$ cat src/rtl/pipe_ctrl_pkg.sv
// Shared types for the pipeline hazard controller: FSM states, forwarding selects
// and the NOP encoding that the pipeline registers load on flush/bubble.
package pipe_ctrl_pkg;

  typedef enum logic [2:0] {
    ST_RUN      = 3'd0,
    ST_LDSTALL  = 3'd1,
    ST_RAWSTALL = 3'd2,
    ST_MEMWAIT  = 3'd3,
    ST_FLUSH    = 3'd4
  } ctrl_state_t;

  typedef enum logic [1:0] {
    FWD_RF    = 2'b00,
    FWD_EXMEM = 2'b01,
    FWD_MEMWB = 2'b10
  } fwd_sel_t;

  // addi x0, x0, 0
  localparam logic [31:0] NOP_INSTR = 32'h0000_0013;

  // The youngest producer wins: EX/MEM holds the newer value than MEM/WB.
  function automatic fwd_sel_t fwd_pick(input logic hit_ex, input logic hit_mem);
    fwd_sel_t sel;
    if (hit_ex) begin
      sel = FWD_EXMEM;
    end else if (hit_mem) begin
      sel = FWD_MEMWB;
    end else begin
      sel = FWD_RF;
    end
    return sel;
  endfunction

endpackage

$ cat src/rtl/hazard_cmp.sv
// Per-source dependency compare against the producers in EX and MEM.
// The WB producer is never compared: the register file writes in the first half cycle.
module hazard_cmp #(
  parameter int REG_ADDR_W = 5,
  parameter bit R0_ZERO    = 1'b1
) (
  input  logic [REG_ADDR_W-1:0] rs,
  input  logic                  use_rs,
  input  logic [REG_ADDR_W-1:0] ex_rd,
  input  logic                  ex_wren,
  input  logic [REG_ADDR_W-1:0] mem_rd,
  input  logic                  mem_wren,
  output logic                  hit_ex,
  output logic                  hit_mem
);

  logic zero_src_s;

  assign zero_src_s = R0_ZERO && (rs == {REG_ADDR_W{1'b0}});
  assign hit_ex     = use_rs && ex_wren  && (rs == ex_rd)  && !zero_src_s;
  assign hit_mem    = use_rs && mem_wren && (rs == mem_rd) && !zero_src_s;

endmodule

$ cat src/rtl/pipeline_hazard_ctrl.sv
// Stall/flush/freeze sequencer and forwarding-select register for the 5-stage pipeline.
// Optional feature macro: PIPE_FWD_EN (operand forwarding; otherwise RAW hazards stall).
module pipeline_hazard_ctrl
  import pipe_ctrl_pkg::*;
#(
  parameter int REG_ADDR_W   = 5,
  parameter int FLUSH_CYCLES = 2,
  parameter bit R0_ZERO      = 1'b1
) (
  input  logic                  clk,
  input  logic                  rst_n,
  input  logic [REG_ADDR_W-1:0] id_rs1,
  input  logic [REG_ADDR_W-1:0] id_rs2,
  input  logic                  id_use_rs1,
  input  logic                  id_use_rs2,
  input  logic [REG_ADDR_W-1:0] ex_rd,
  input  logic                  ex_wren,
  input  logic                  ex_memread,
  input  logic [REG_ADDR_W-1:0] mem_rd,
  input  logic                  mem_wren,
  input  logic                  ex_branch_taken,
  input  logic                  mem_req,
  input  logic                  mem_ack,
  output logic                  stall_pc,
  output logic                  stall_ifid,
  output logic                  flush_ifid,
  output logic                  bubble_idex,
  output logic                  freeze_back,
  output logic [1:0]            fwd_a,
  output logic [1:0]            fwd_b
);

  localparam logic [2:0] FLUSH_LOAD = 3'(FLUSH_CYCLES - 1);

  logic        hit_ex_a_s, hit_mem_a_s, hit_ex_b_s, hit_mem_b_s;
  logic        hit_ex_s, ld_use_s, mem_wait_s, stall_hit_s;
  ctrl_state_t state_r, state_nxt_s;
  logic [2:0]  flush_cnt_r, flush_cnt_nxt_s;
  logic        branch_pend_r, branch_pend_nxt_s;
  logic        nxt_stall_s, nxt_flush_s, nxt_bubble_s, nxt_freeze_s;
  logic        stall_pc_r, stall_ifid_r, flush_ifid_r, bubble_idex_r, freeze_back_r;

  hazard_cmp #(.REG_ADDR_W(REG_ADDR_W), .R0_ZERO(R0_ZERO)) u_cmp_rs1 (
    .rs(id_rs1), .use_rs(id_use_rs1), .ex_rd(ex_rd), .ex_wren(ex_wren),
    .mem_rd(mem_rd), .mem_wren(mem_wren), .hit_ex(hit_ex_a_s), .hit_mem(hit_mem_a_s)
  );

  hazard_cmp #(.REG_ADDR_W(REG_ADDR_W), .R0_ZERO(R0_ZERO)) u_cmp_rs2 (
    .rs(id_rs2), .use_rs(id_use_rs2), .ex_rd(ex_rd), .ex_wren(ex_wren),
    .mem_rd(mem_rd), .mem_wren(mem_wren), .hit_ex(hit_ex_b_s), .hit_mem(hit_mem_b_s)
  );

  assign hit_ex_s   = hit_ex_a_s | hit_ex_b_s;
  assign ld_use_s   = hit_ex_s & ex_memread;
  assign mem_wait_s = mem_req & ~mem_ack;

`ifdef PIPE_FWD_EN
  localparam ctrl_state_t HAZ_ST = ST_LDSTALL;
  assign stall_hit_s = ld_use_s;
`else
  localparam ctrl_state_t HAZ_ST = ST_RAWSTALL;
  // Load-use is a subset of hit_ex; every live producer stalls without forwarding.
  assign stall_hit_s = hit_ex_s | ld_use_s | hit_mem_a_s | hit_mem_b_s;
`endif

  // Next-state, flush counter and pending-branch logic; memory wait has top priority.
  always_comb begin
    state_nxt_s       = state_r;
    flush_cnt_nxt_s   = flush_cnt_r;
    branch_pend_nxt_s = branch_pend_r;
    case (state_r)
      ST_RUN, ST_RAWSTALL: begin
        if (mem_wait_s) begin
          state_nxt_s       = ST_MEMWAIT;
          branch_pend_nxt_s = ex_branch_taken;
        end else if (ex_branch_taken) begin
          state_nxt_s     = ST_FLUSH;
          flush_cnt_nxt_s = FLUSH_LOAD;
        end else if (stall_hit_s) begin
          state_nxt_s = HAZ_ST;
        end else begin
          state_nxt_s = ST_RUN;
        end
      end
      ST_LDSTALL: begin
        if (mem_wait_s) begin
          state_nxt_s       = ST_MEMWAIT;
          branch_pend_nxt_s = ex_branch_taken;
        end else if (ex_branch_taken) begin
          state_nxt_s     = ST_FLUSH;
          flush_cnt_nxt_s = FLUSH_LOAD;
        end else begin
          state_nxt_s = ST_RUN;
        end
      end
      ST_MEMWAIT: begin
        if (mem_ack) begin
          branch_pend_nxt_s = 1'b0;
          if (branch_pend_r || ex_branch_taken) begin
            state_nxt_s     = ST_FLUSH;
            flush_cnt_nxt_s = FLUSH_LOAD;
          end else begin
            state_nxt_s = ST_RUN;
          end
        end else begin
          branch_pend_nxt_s = branch_pend_r | ex_branch_taken;
        end
      end
      ST_FLUSH: begin
        // A memory wait mid-flush restarts the full flush once the access completes.
        if (mem_wait_s) begin
          state_nxt_s       = ST_MEMWAIT;
          branch_pend_nxt_s = 1'b1;
        end else if (flush_cnt_r == 3'd0) begin
          state_nxt_s = ST_RUN;
        end else begin
          flush_cnt_nxt_s = flush_cnt_r - 3'd1;
        end
      end
      default: begin
        state_nxt_s       = ST_RUN;
        flush_cnt_nxt_s   = 3'd0;
        branch_pend_nxt_s = 1'b0;
      end
    endcase
  end

  // Control decode of the upcoming state, registered alongside it.
  always_comb begin
    nxt_stall_s  = 1'b0;
    nxt_flush_s  = 1'b0;
    nxt_bubble_s = 1'b0;
    nxt_freeze_s = 1'b0;
    case (state_nxt_s)
      ST_MEMWAIT: begin
        nxt_stall_s  = 1'b1;
        nxt_freeze_s = 1'b1;
      end
      ST_FLUSH: begin
        nxt_flush_s  = 1'b1;
        nxt_bubble_s = 1'b1;
      end
      ST_LDSTALL, ST_RAWSTALL: begin
        nxt_stall_s  = 1'b1;
        nxt_bubble_s = 1'b1;
      end
      default: begin
        nxt_stall_s = 1'b0;
      end
    endcase
  end

  // State, counter and registered control outputs.
  always_ff @(posedge clk or negedge rst_n) begin
    if (!rst_n) begin
      state_r       <= ST_RUN;
      flush_cnt_r   <= 3'd0;
      branch_pend_r <= 1'b0;
      stall_pc_r    <= 1'b0;
      stall_ifid_r  <= 1'b0;
      flush_ifid_r  <= 1'b0;
      bubble_idex_r <= 1'b0;
      freeze_back_r <= 1'b0;
    end else begin
      state_r       <= state_nxt_s;
      flush_cnt_r   <= flush_cnt_nxt_s;
      branch_pend_r <= branch_pend_nxt_s;
      stall_pc_r    <= nxt_stall_s;
      stall_ifid_r  <= nxt_stall_s;
      flush_ifid_r  <= nxt_flush_s;
      bubble_idex_r <= nxt_bubble_s;
      freeze_back_r <= nxt_freeze_s;
    end
  end

  assign stall_pc    = stall_pc_r;
  assign stall_ifid  = stall_ifid_r;
  assign flush_ifid  = flush_ifid_r;
  assign bubble_idex = bubble_idex_r;
  assign freeze_back = freeze_back_r;

`ifdef PIPE_FWD_EN
  fwd_sel_t fwd_a_r, fwd_b_r;

  // Forwarding selects follow the instruction entering ID/EX; frozen back end holds them.
  always_ff @(posedge clk or negedge rst_n) begin
    if (!rst_n) begin
      fwd_a_r <= FWD_RF;
      fwd_b_r <= FWD_RF;
    end else if (nxt_freeze_s) begin
      fwd_a_r <= fwd_a_r;
      fwd_b_r <= fwd_b_r;
    end else if (nxt_bubble_s) begin
      fwd_a_r <= FWD_RF;
      fwd_b_r <= FWD_RF;
    end else begin
      fwd_a_r <= fwd_pick(hit_ex_a_s, hit_mem_a_s);
      fwd_b_r <= fwd_pick(hit_ex_b_s, hit_mem_b_s);
    end
  end

  assign fwd_a = fwd_a_r;
  assign fwd_b = fwd_b_r;
`else
  assign fwd_a = FWD_RF;
  assign fwd_b = FWD_RF;
`endif

endmodule

$ cat config.mk
export PLATFORM = ihp-sg13g2
export DESIGN_NAME = pipeline_hazard_ctrl
export DESIGN_NICKNAME = d
export VERILOG_FILES = /design/src/rtl/pipe_ctrl_pkg.sv /design/src/rtl/hazard_cmp.sv /design/src/rtl/pipeline_hazard_ctrl.sv
export SDC_FILE = /design/constraint.sdc
export NUM_CORES = 1
export LEC_CHECK = 0
export ABC_AREA = 1
export BUFFER_PORTS_ARGS = -buffer_cell sg13g2_buf_4
export CAP_MARGIN = 20
export CELL_PAD_IN_SITES_DETAIL_PLACEMENT = 1
export CELL_PAD_IN_SITES_GLOBAL_PLACEMENT = 2
export CORE_ASPECT_RATIO = 0.9
export CORE_MARGIN = 18
export CORE_UTILIZATION = 28
export CTS_CLUSTER_SIZE = 7
export DETAILED_ROUTE_END_ITERATION = 12
export GPL_TIMING_DRIVEN = 1
export PLACE_DENSITY_LB_ADDON = 0.1
export SYNTH_ARGS = -nofsm -noshare
export SYNTH_HDL_FRONTEND = slang
export SYNTH_SLANG_ARGS = --single-unit
export TNS_END_PERCENT = 100
$ cat constraint.sdc
create_clock -name clk -period 2.5 [get_ports clk]
set_input_delay 0.125 -clock clk [delete_from_list [all_inputs] [get_ports clk]]
set_output_delay 0.125 -clock clk [all_outputs]
set_load 0.02 [all_outputs]
==> results by group <==
Outcome
  – Outcome: finished, final reports clean

Route
  – Metal4 WL: 0 um
  – WL Metal3: 1940 um
  – Routed Antenna Nets: 0
  – Via count: 906
  – Routed WL per cell: about 21 um
  – 1st-pass router iterations: 2
  – Wl on Metal2: 1845 um
  – Drt drc: 0
  – Initial DRC Count: 28
  – Routed vias/inst: 4.978
  – Final wirelength: approximately 3800 um

CTS
  – # resized after CTS: 0
  – H-tree depth: 1
  – TritonCTS Buffers: 3
  – TritonCTS clock tree: done
  – Clk Latency, worst-skew pair: about 0.16 ns
  – CTS Root Cell: buf_4
  – CTS clk-pin slew, worst paths: 0.04 ns
  – Hold-fix buffers at CTS: 0
  – Buffer depth of the longest clock path: 2
  – CTS sink count: 8
  – Postcts setup bufs: 0

STA
  – Final setup fails: 0
  – Max-slew violation count: 0
  – Final hold vios: 0
  – Actual slew at the worst max-slew pin: between 0.2 and 0.25 ns
  – Fin crit share: 0.4410
  – Fmax: ~910 MHz
  – Pins over their fanout limit: 0
  – Unrepaired setup endpoints after global routing: no
  – Period minus WS final: 1.102 ns
  – Setup TNS: 0 ns
  – Worst setup skew after layout: 0.001501 ns
  – Slew Limit Headroom: 0.9126

Synthesis
  – Seq/Total Area, Yosys: 0.2578
  – Synth warnings: 1
  – Mapped Avg Cell Area: 10.27 sq um
  – Top post-synthesis cells by area: dfrbpq_1 26%, nand2_1 21%, nor2_1 10%
  – Synthesized cell area: 1520 sq um
  – Top-area cell type share of the netlist area: 0.2578
  – Post-synthesis cell count: between 100 and 150
  – Yosys reg bits: 8
  – Synth area leader: dfrbpq_1
  – Distinct cells, synth: 21

Setup path
  – Reg-to-reg slack, setup: around 1.4 ns
  – CP max stage cell: dfrbpq_1
  – Reg2reg start: freeze_back
  – Crit start category: register
  – R2R depth: 8
  – Worst setup path startpoint: freeze_back
  – Worst Path Arrival: 1.15 ns
  – Reg-to-Reg End: flush_cnt_r[1]
  – CP most frequent cell: nand2_2
  – Worst path cell trace: nand2_2 > inv_1 > o21ai_1 > a22oi_1 > nand2_2 > nor2b_2 > nand2b_1 > nand2_1
  – Worst setup EP type: register
  – Family with the most delay on the worst path: simple AND/OR/NAND/NOR gates
  – Slowest stage delay, CP: 0.22 ns
  – Worst path bufs/invs: 1
  – CP required: 2.55 ns
  – Crit path kind: register to register
  – Max FO, Critical Path: 6
  – WP depth: 8

Placed design
  – IO Port Bufs: 33
  – RePlAce Congestion: 0.4877
  – HPWL Detailed: about 3400 um

Worst hold path
  – HP Class: input pin to asynchronous set/reset pin

Pwr
  – Pwr/cell area: 248.1 nW/um^2
  – Worst VDD drop: 1153 uV
  – Leakage power: 0.1942 uW

Floorplanning
  – Tap Count: 0
  – # IOs: 39
  – Die width: 113.7 um
  – Die Y: 105.9 um
  – Die area: between 10000 and 15000 sq um
  – Initial Util: 0.2892
  – Row count: 18
  – Core Box Area: 5258 sq um

Finish
  – Core Util, Final: 0.3827
  – Fin nets: 214
  – Antenna Cells: 0
  – Layout area overhead: 32.34%
  – Fraction of layout cells with a size suffix above 1: 0.2143

Global route
  – Initial antenna violation count: 0
  – Vias in the first global route: around 1100
  – Largest net degree at the start of global routing: 9
  – GRT Residual Overflow: 0
  – First-pass GRT wire length: 6314 um
  – Overall routing resource usage: 0.04749

Job
  – MaxCap Viol Count: 0
[worst max-delay path by stage]
stage,to,slack (ns)
after global routing,flush_cnt_r[1],1.26
after detailed placement,flush_cnt_r[1],1.40
after CTS,flush_cnt_r[1],1.39
after global placement,flush_cnt_r[1],1.41
final,flush_cnt_r[1],1.40
after floorplan,flush_cnt_r[1],1.47
[per-layer routing]
layer	part of all wire	vias up	GRT usage
Metal5	0	-	0
Metal4	0	0	0
Metal3	0.51	0	0.08446
Metal2	0.49	384	0.1078
Metal1	-	522	-
[kinds of logic after synthesis]
group,share of synthesized area
and+or+nand+nor,0.4571
buffers and inverters,0.1289
AOI/OAI and AO/OA,0.08470
DFF,0.2578
xor gates and xnor gates,0.06683
other,0.004773
[registers in the layout, indices dropped and copies added (netlist names)]
signal	cells
bubble_idex	1
state_r	1
branch_pend_r	1
freeze_back	1
flush_cnt_r	3
stall_ifid	1
[cell type report]
type / instances / area, sq um
Inverter: 25 / 136.1
Timing Repair Buffer: 34 / 486.3
Clock buffer: 3 / 43.55
Tie cell: 4 / 29.03
Sequential cell: 8 / 391.9
Multi-Input combinational cell: 108 / 925.3
Fill cell: 423 / 3246
[power breakdown]
part / switching (uW) / internal, uW / total, uW
clock network: 28.1 / 43.8 / 72.0
logic: 99.6 / 86.3 / 186
registers: 17.0 / 224 / 241
total: 145 / 354 / 499
[worst register-to-register path, delay by kind of cell, from the launching register on]
kind            cells  stage delay, ns
compound gates      2            0.28
buf+inv             1            0.05
flops               1            0.22
simple gates        5            0.44
[cell usage in the layout, fill, tap and decap left out, types with 3 or more instances in the layout]
cell      synthesis  layout
nand2_1          43      43
buf_4             0      36
inv_1            25      25
nor2_1           21      21
o21ai_1          11      11
dfrbpq_1          8       8
nand3_1           6       6
nand2b_1          4       4
xnor2_1           4       4
tielo             1       4
xor2_1            3       3
nor3_1            3       3
nor4_1            3       3
[Yosys cell counts, drive strengths merged]
cell	instances
a21oi	2
a22oi	1
buf	6
dfrbpq	8
inv	25
nand2	45
nand2b	4
nand3	6
nand3b	2
nand4	1
nor2	21
nor2b	2
nor3	3
nor4	3
o21ai	11
tielo	1
xnor2	4
xor2	3
[per-stage QoR]
step / area (sq um) / hold slack [ns] / worst slack, ns / total power, uW / std cells
after global placement: 1969 / 0.2668 / 1.409 / 427.6 / 179
final: 2012 / 0.1855 / 1.398 / 499.1 / 182
after floorplan: 1542 / 0.2220 / 1.474 / 361.0 / 151
after CTS: 2012 / 0.1876 / 1.387 / 504.4 / 182
after global routing: 2012 / 0.1809 / 1.259 / 534.3 / 182
after detailed placement: 1969 / 0.2682 / 1.400 / 431.2 / 179
Note: power is estimated with default switching activity, not from simulation.
